$ cat config.mk
export PLATFORM = ihp-sg13g2
export DESIGN_NAME = mmio_timer_flat
export DESIGN_NICKNAME = d
export VERILOG_FILES = /design/src/rtl/mmio_timer_if.sv /design/src/rtl/mmio_timer.sv /design/src/flat_wrapper.sv
export SDC_FILE = /design/constraint.sdc
export NUM_CORES = 1
export LEC_CHECK = 0
export BUFFER_PORTS_ARGS = -buffer_cell sg13g2_buf_2
export CAP_MARGIN = 15
export CORE_UTILIZATION = 44
export CTS_BUF_LIST = sg13g2_buf_8
export DETAILED_ROUTE_END_ITERATION = 16
export PLACE_DENSITY = 0.69
export SYNTH_ARGS = -nofsm -noshare
export SYNTH_HDL_FRONTEND = slang
export SYNTH_SLANG_ARGS = --single-unit
$ cat constraint.sdc
create_clock -name clk -period 1.6 [get_ports clk]
set_clock_uncertainty 0.2 [all_clocks]
set_input_delay 0.16 -clock clk [delete_from_list [all_inputs] [get_ports clk]]
set_output_delay 0.16 -clock clk [all_outputs]
set_load 0.02 [all_outputs]
$ cat src/rtl/mmio_timer_if.sv
// CPU MEM-stage load/store bus between the pipeline (master) and the timer peripheral (slave).
interface mmio_timer_if;
    logic        MemRead;
    logic        MemWrite;
    logic [31:0] address;
    logic [31:0] write_data;
    logic [31:0] read_data;
    logic        hit;
    logic        irq;

    modport master (
        output MemRead, MemWrite, address, write_data,
        input  read_data, hit, irq
    );

    modport slave (
        input  MemRead, MemWrite, address, write_data,
        output read_data, hit, irq
    );
endinterface

$ cat src/rtl/mmio_timer.sv
// Memory-mapped reloadable 32-bit up-counter with prescaler and level interrupt.
// Optional macro TIMER_SYSTICK_EN adds a read-only free-running cycle counter at offset 0xC.
module mmio_timer #(
    parameter logic [31:0] BASE_ADDR = 32'h4000_0000,
    parameter int unsigned PRESCALE  = 1
) (
    input  logic        clk,
    input  logic        reset,
    mmio_timer_if.slave bus
);
    localparam int unsigned PW = (PRESCALE > 1) ? $clog2(PRESCALE) : 1;
    localparam logic [PW-1:0] PRE_MAX = PW'(PRESCALE - 1);

    logic [31:0]   r_th;
    logic [31:0]   r_tl;
    logic          r_en;
    logic          r_ie;
    logic          r_if;
    logic          r_irq;
    logic [PW-1:0] r_pre;

    logic          w_hit;
    logic          w_wr;
    logic [1:0]    w_off;
    logic          w_tick;
    logic          w_ovf;
    logic [31:0]   w_th_next;
    logic [31:0]   w_tl_next;
    logic          w_en_next;
    logic          w_ie_next;
    logic          w_if_next;
    logic [31:0]   w_systick;
    logic [31:0]   w_reg_sel;

    assign w_hit  = (bus.address & ~32'hF) == BASE_ADDR;
    assign w_off  = bus.address[3:2];
    assign w_wr   = bus.MemWrite & w_hit;
    assign w_tick = r_en & (r_pre == PRE_MAX);
    assign w_ovf  = w_tick & (r_tl == 32'hFFFF_FFFF);

    // CPU writes override the tick on TL; an overflow set of IF beats a W1C clear.
    always_comb begin
        w_th_next = r_th;
        w_tl_next = r_tl;
        w_en_next = r_en;
        w_ie_next = r_ie;
        w_if_next = r_if;
        if (w_tick) begin
            w_tl_next = w_ovf ? r_th : r_tl + 32'd1;
        end
        if (w_wr) begin
            case (w_off)
                2'd0: w_th_next = bus.write_data;
                2'd1: w_tl_next = bus.write_data;
                2'd2: begin
                    w_en_next = bus.write_data[0];
                    w_ie_next = bus.write_data[1];
                    if (bus.write_data[2]) begin
                        w_if_next = 1'b0;
                    end
                end
                default: ;
            endcase
        end
        if (w_ovf & r_ie) begin
            w_if_next = 1'b1;
        end
    end

    always_ff @(posedge clk) begin
        if (reset) begin
            r_th  <= 32'h0;
            r_tl  <= 32'h0;
            r_en  <= 1'b0;
            r_ie  <= 1'b0;
            r_if  <= 1'b0;
            r_irq <= 1'b0;
        end else begin
            r_th  <= w_th_next;
            r_tl  <= w_tl_next;
            r_en  <= w_en_next;
            r_ie  <= w_ie_next;
            r_if  <= w_if_next;
            r_irq <= w_if_next & w_ie_next;
        end
    end

    // Prescaler parks at 0 while disabled so re-enabling always gives a full period.
    always_ff @(posedge clk) begin
        if (reset || !r_en || w_tick) begin
            r_pre <= '0;
        end else begin
            r_pre <= r_pre + PW'(1);
        end
    end

`ifdef TIMER_SYSTICK_EN
    logic [31:0] r_systick;

    always_ff @(posedge clk) begin
        if (reset) begin
            r_systick <= 32'h0;
        end else begin
            r_systick <= r_systick + 32'd1;
        end
    end

    assign w_systick = r_systick;
`else
    assign w_systick = 32'h0;
`endif

    always_comb begin
        w_reg_sel = 32'h0;
        case (w_off)
            2'd0: w_reg_sel = r_th;
            2'd1: w_reg_sel = r_tl;
            2'd2: w_reg_sel = {29'h0, r_if, r_ie, r_en};
            default: w_reg_sel = w_systick;
        endcase
    end

    assign bus.read_data = (bus.MemRead & w_hit) ? w_reg_sel : 32'h0;
    assign bus.hit       = w_hit;
    assign bus.irq       = r_irq;
endmodule

$ cat src/flat_wrapper.sv
// flat-port wrapper written by rule: the top's interface ports become plain ports
module mmio_timer_flat 
#(
    parameter logic [31:0] BASE_ADDR = 32'h4000_0000,
    parameter int unsigned PRESCALE  = 1
)
  (clk, reset, bus_MemRead, bus_MemWrite, bus_address, bus_write_data, bus_read_data, bus_hit, bus_irq);
  mmio_timer_if bus_i ();
  input  logic clk;
  input  logic reset;
  input wire logic [$bits(bus_i.MemRead)-1:0] bus_MemRead;
  input wire logic [$bits(bus_i.MemWrite)-1:0] bus_MemWrite;
  input wire logic [$bits(bus_i.address)-1:0] bus_address;
  input wire logic [$bits(bus_i.write_data)-1:0] bus_write_data;
  output wire logic [$bits(bus_i.read_data)-1:0] bus_read_data;
  output wire logic [$bits(bus_i.hit)-1:0] bus_hit;
  output wire logic [$bits(bus_i.irq)-1:0] bus_irq;
  assign bus_i.MemRead = bus_MemRead;
  assign bus_i.MemWrite = bus_MemWrite;
  assign bus_i.address = bus_address;
  assign bus_i.write_data = bus_write_data;
  assign bus_read_data = bus_i.read_data;
  assign bus_hit = bus_i.hit;
  assign bus_irq = bus_i.irq;
  mmio_timer #(.BASE_ADDR(BASE_ADDR), .PRESCALE(PRESCALE)) u_core (.clk(clk), .reset(reset), .bus(bus_i));
endmodule
==> flow_summary.yaml, run 1 <==
synthesis:
  synth_top_cell_area_share: 0.421
  synth_cells: 557
  synth_cell_types: 39
  yosys_warnings: 1
  synth_most_common_cell: "nand2_1"
  synthTopCellsByArea: "dfrbpq_1 42%, a21oi_1 9.9%, nand2_1 8.1%, nor2_1 4.2%, and2_1 3.8%"
  synthTopCellsByCount: "90 x nand2_1, 88 x a21oi_1, 69 x dfrbpq_1"
  netlist_area_um2: 8040
  synth-seq-cells: 69
  synth_top_area_cell: "dfrbpq_1"
  synth_seq_area_share: 0.421
  postSynthAreaPerCell_um2: 14.4
  yosys_most_used_dff: "dfrbpq_1"
sta:
  fin_crit_sh: 0.982
  finalMaxSlewViolations: 0
  rsz0062_at_grt: "true"
  maxSlewHeadroom: 0.917
  drv_fanout: 1
  clock.fmax_mhz: 637
  tightest_slew_ns: 0.208
  setup_viol: 0
  fin_crit_ns: 1.57
  hold_viol_final: 0
  holdWs_ns: 0.110
floorplan:
  die_area_um2: 28900
  tapcell.inserted: 0
  io_pins: 102
  die_x_um: 170
  start_util: 0.450
  die_y_um: 170
  core_um2: 17800
  rows: 35
critical_path:
  cp_max_fo: 8
  crit_type: "input pin to output pin"
  crit_arrival_ns: 1.21
  reg2reg_depth: 8
  startpoint: "bus_address[28]"
  r2r_end: "u_core.r_tl[7]"
  worstSetupStartpointType: "input pin"
  critPathCaptureType: "output pin"
  required_ns: 1.24
  worstReg2RegStart: "u_core.r_tl[24]"
  r2r_slack_ns: 0.03
place:
  portBuffers: 99
  globalplace.congestion: 0.502
  dp_cells: 779
  dpl.hpwl_um: 14800
routing:
  first_pass_iters: 7
  wl_metal2_um: 11500
  wl_metal4_um: 567
  route.metal3.wl_um: 7730
  vias: 4773
  totalWireLength_um: 19800
  wl_per_cell_um: 22.9
  final_antenna_net_count: 0
  via_per_inst: 5.53
  drc: 0
  drtIter0Drc: 233
min_path:
  whs_path_depth: 2
  min_from: "u_core.r_th[13]"
  min_delay_worst_endpoint: "u_core.r_th[13]"
  hp-class: "register to register"
global_route:
  antenna_found_initial: 0
  grt_max_degree: 17
  grt_pass1_wl_um: 30700
  grt_pass1_vias: 4859
  grt_use_total: 0.0925
  gr-total-overflow: 0
final_layout:
  drive_gt1_frac: 0.263
  syn_to_final_growth_pct: 51.0
  fillers: 863
  antenna-diode-count: 0
  fin_cells: 863
  final_nets: 922
  seqCellArea_um2: 3390
  multiInputGateArea_um2: 4350
clock_network:
  cts_buffers: 17
  h-tree-depth: 4
  cts_sinks: 69
  clk_pin_slew_worst_paths_ns: 0.03
  cts_tree: "done"
  clk_latency_ns: 0.23
  clockBufferDepth: 2
  cts-root-buf: "buf_8"
outcome:
  status: "finished with violations"
  violations: "max-fanout violations"
pwr:
  p_leak_uw: 0.456
  cellPowerDensity_nw_per_um2: 319
  ir_drop_mv: 2.55
flow_run:
  max_cap_violations: 0
## how the worst max path moves through the flow
stage | slack (ns) | depth (start not counted) | end
6_report | 0.03 | 10 | bus_read_data[11]
3_3_place_gp | -0.02 | 10 | u_core.r_th[19]
2_1_floorplan | 0.02 | 8 | u_core.r_tl[20]
3_5_place_dp | -0.05 | 10 | u_core.r_th[22]
4_1_cts | -0.001 | 9 | bus_read_data[11]
5_1_grt | -0.07 | 8 | u_core.bus.irq
## through the flow
stage               setup slack, ns  setup TNS, ns  cell area, um^2  utilization  power (uW)
floorplan                    0.0162              0             8570            -        2410
global placement            -0.0225         -0.626            10000        0.562        2490
detailed placement          -0.0509          -1.32            10000        0.562        2500
CTS                        -0.00131       -0.00217            11100        0.624        3860
global route                -0.0676          -1.56            12100        0.680        3980
finish                       0.0293              0            12100        0.680        3870
## critical path: stages
cell and delay [ns]:
buf_2 0.06, nor4_2 0.16, nand3_1 0.15, nor3_2 0.13, nand3_1 0.11, buf_4 0.12, buf_16 0.09, buf_16 0.08
nor2_2 0.07, buf_8 0.09
## registers in the layout, summed over array words and instances, names as in the netlist
signal and flops:
u_core.r_ie 1, u_core.r_en 1, u_core.r_pre 1, u_core.r_if 1, u_core.bus.irq 1, u_core.r_tl 32, u_core.r_th 32
## placed cells by master, fill, tap and decap left out, drive strengths merged
cell type,instances
nor4,13
or4,2
tiehi,69
nand3b,1
inv,23
or2,2
a21o,5
nor3,4
nand2,91
nand4,12
a21oi,104
nor2,49
tielo,1
xnor2,14
xor2,9
dfrbpq,69
a22oi,3
nand2b,3
or3,1
buf,235
and4,9
dlygate4sd3,33
and3,6
nand3,27
mux2,6
and2,34
a221oi,4
o21ai,29
nor2b,5
## where the power goes
part           switching [uW]  internal (uW)
clock                     533            793
sequential              0.632           2330
combinational            99.1            105
## layer usage
| layer | up-vias | global-route usage | part of all wire |
|---|---|---|---|
| Metal3 | 110 | 0.132 | 0.39 |
| Metal5 | - | 0 | 0 |
| Metal4 | 0 | 0.000943 | 0.029 |
| Metal2 | 2159 | 0.250 | 0.58 |
| Metal1 | 2504 | - | - |
## cell families after synthesis
family	after synthesis	synth area share
simple gates	259	0.282
compound gates	145	0.180
xor+xnor	23	0.0415
mux	6	0.0135
buf+inv	53	0.0598
flops	69	0.421
other cells	2	0.00181
## what timing repair did
action                                 in CTS  in global routing
setup endpoints to repair                  27                 91
hold buffers                               33                  0
pin swaps                                   7                 47
gates resized for setup                     5                 86
endpoints found under the hold margin      67                  0
setup buffers                               9                 19
## area by class of cell
cell class	count	share of cell area
clock inverters	11	0.00494
inverters	12	0.00538
clock buffers	17	0.0331
flip-flops and latches	69	0.279
tie cells	70	0.0419
multi-input cells	433	0.359
repair buffers	251	0.277
No activity file was read; power rests on OpenSTA's default activity.
==> run 2, diff against run 1 <==
--- a/config.mk
+++ b/config.mk
@@ -5,12 +5,11 @@
 export SDC_FILE = /design/constraint.sdc
 export NUM_CORES = 1
 export LEC_CHECK = 0
-export BUFFER_PORTS_ARGS = -buffer_cell sg13g2_buf_2
 export CAP_MARGIN = 15
 export CORE_UTILIZATION = 44
 export CTS_BUF_LIST = sg13g2_buf_8
 export DETAILED_ROUTE_END_ITERATION = 16
-export PLACE_DENSITY = 0.69
+export DONT_BUFFER_PORTS = 1
 export SYNTH_ARGS = -nofsm -noshare
 export SYNTH_HDL_FRONTEND = slang
 export SYNTH_SLANG_ARGS = --single-unit
==> run 2 against run 1 <==
Against the previous run: the flow finishes with violations (negative hold slack, max-fanout violations, negative setup slack); total power fell by 2.7%; combinational power fell by 43%; clock-buffer cell count did not move; worst setup slack got worse by 0.055 ns; flip-flop and latch count did not move; first-iteration DRC count rose by 12%; final cell count fell by 10%; clock power barely moved; highest routed layer unchanged; global-route usage fell by 0.37 points; maximum frequency fell by 3.4%; critical endpoint is now u_core.r_tl[2]; non-clock buffer count fell by 87.
==> flow_summary.yaml, run 2 (synthesized netlist as in run 1, its figures left out) <==
outcome:
  status: "finished with violations"
  violations: "negative hold slack, max-fanout violations, negative setup slack"
sta:
  maxSlewHeadroom: 0.899
  holdWs_ns: -0.216
  clock.fmax_mhz: 615
  fin_crit_sh: 1.02
  fin_crit_ns: 1.63
  finalSetupTns_ns: -0.0260
  hold_viol_final: 39
  fin_ws_ns: -0.0260
  drv_fanout: 1
  setup_viol: 1
  rsz0062_at_grt: "true"
  finalMaxSlewViolations: 0
  tightest_slew_ns: 0.253
routing:
  drtIter0Drc: 261
  drc: 0
  totalWireLength_um: 19200
  wl_per_cell_um: 24.8
  final_antenna_net_count: 0
  via_per_inst: 5.78
  vias: 4484
  first_pass_iters: 4
final_layout:
  antenna-diode-count: 0
  multiInputGateArea_um2: 4330
  drive_gt1_frac: 0.173
  layout_commonest_cell: "nand2_1"
  fillers: 1010
  final_area_um2: 10600
  final_nets: 835
  syn_to_final_growth_pct: 32.1
  seqCellArea_um2: 3380
  reg_top3: "u_core.r_th x32, u_core.r_tl x32"
  final_cell_mix: "86 x nand2_1, 81 x a21oi_1, 78 x buf_1"
clock_network:
  hold_buffers: 31
  cts_tree: "done"
  clockBufferDepth: 2
  cts_sinks: 69
  clk_latency_ns: 0.23
  cts-root-buf: "buf_8"
  clk_pin_slew_worst_paths_ns: 0.03
  cts_buffers: 17
  h-tree-depth: 4
floorplan:
  start_util: 0.450
  io_pins: 102
  rows: 35
  die_area_um2: 28900
  die_x_um: 170
  tapcell.inserted: 0
  core_um2: 17800
  die_y_um: 170
pwr:
  p_leak_uw: 0.506
  comb_power_share: 0.031
  pwr-share-seq: 0.621
  p_sw_uw: 580
  cellPowerDensity_nw_per_um2: 354
  p_sw_frac: 0.154
  ir_drop_mv: 19.1
  clkPwrFrac: 0.348
  power_uw: 3760
  p_int_uw: 3180
global_route:
  gr-total-overflow: 0
  grt_pass1_vias: 4472
  antenna_found_initial: 0
  grt_use_total: 0.0888
  grt_max_degree: 41
  grt_pass1_wl_um: 29300
critical_path:
  cpMaxStageDelayCell: "a221oi_1"
  crit_arrival_ns: 1.53
  cpMostUsedCell: "buf_1"
  cp_cell_sequence: "buf_8 > nand3b_1 > buf_4 > buf_1 > buf_1 > buf_1 > buf_1 > buf_1 > buf_1 > buf_1 > or2_1 > nand2b_1 > a221oi_1 > nor2_1"
  cp_max_fo: 4
  worstSetupStartpointType: "register"
  crit_type: "register to register"
  critPathCaptureType: "register"
  critPathMaxStageDelay_ns: 0.20
  required_ns: 1.51
place:
  portBuffers: 0
  place_area_um2: 9160
  dpl.hpwl_um: 14200
  globalplace.congestion: 0.504
  pre_cts_ws_ns: -0.0599
min_path:
  hp-class: "input pin to register"
flow_run:
  max_cap_violations: 0
## run 2: cell count changes in the layout (fill, tap and decap cells not counted), sizes merged
cell         previous run  this run
buf                   235       150
dlygate4sd3            33        31
## run 2: path summary, 6_finish.rpt
check | startpoint | endpoint | slack [ns] | depth (start not counted)
hold / removal | reset | u_core.r_if | -0.22 | 1
setup reg to reg | u_core.r_tl[0] | u_core.r_tl[2] | -0.03 | 14
setup / recovery | u_core.r_tl[0] | u_core.r_tl[2] | -0.03 | 14
hold reg to reg | u_core.r_th[24] | u_core.r_th[24] | 0.11 | 2
## run 2: cell type report
class                           count  area share
Clock inverter                     11     0.00564
Timing Repair Buffer              164       0.176
Inverter                           12     0.00615
Clock buffer                       17      0.0378
Sequential cell                    69       0.319
Tie cell                           70      0.0479
Multi-Input combinational cell    433       0.408
## run 2: power groups by stage
| stage | logic (uW) | registers [uW] | clock network (uW) |
|---|---|---|---|
| 4_1_cts | 112 | 2330 | 1320 |
| 3_3_place_gp | 54.1 | 2360 | 0 |
| 6_report | 117 | 2340 | 1310 |
| 5_1_grt | 128 | 2330 | 1400 |
| 3_5_place_dp | 55.1 | 2360 | 0 |
| 2_1_floorplan | 55.8 | 2360 | 0 |
## run 2: metrics by stage
stage          instances  hold slack, ns  utilization
6_report             776          -0.216        0.595
5_1_grt              776          -0.226        0.595
4_1_cts              759          -0.215        0.573
3_5_place_dp         691          0.0291        0.513
3_3_place_gp         691          0.0270        0.513
2_1_floorplan        625          0.0588            -
## run 2: worst max-delay path: cells and delay by family (launching register included)
| family | cells | cell delay, ns |
|---|---|---|
| simple gates | 4 | 0.29 |
| compound gates | 1 | 0.20 |
| buf+inv | 9 | 0.61 |
| flops | 1 | 0.19 |
## run 2: timing repair
item                                    in CTS  in global routing
gates cloned                                 0                  0
endpoints found under the setup margin      28                 56
setup buffers                                9                 17
pin swaps                                    5                 34
gates resized for setup                      6                 42
hold endpoints to repair                    68                 39
## run 2: routing by layer
layer	routed length, um	vias up	global-route usage	share of wire
Metal1	-	2330	-	-
Metal2	10900	2052	0.230	0.57
Metal3	7870	102	0.135	0.41
Metal4	477	0	0.000472	0.025
Metal5	0	-	0	0
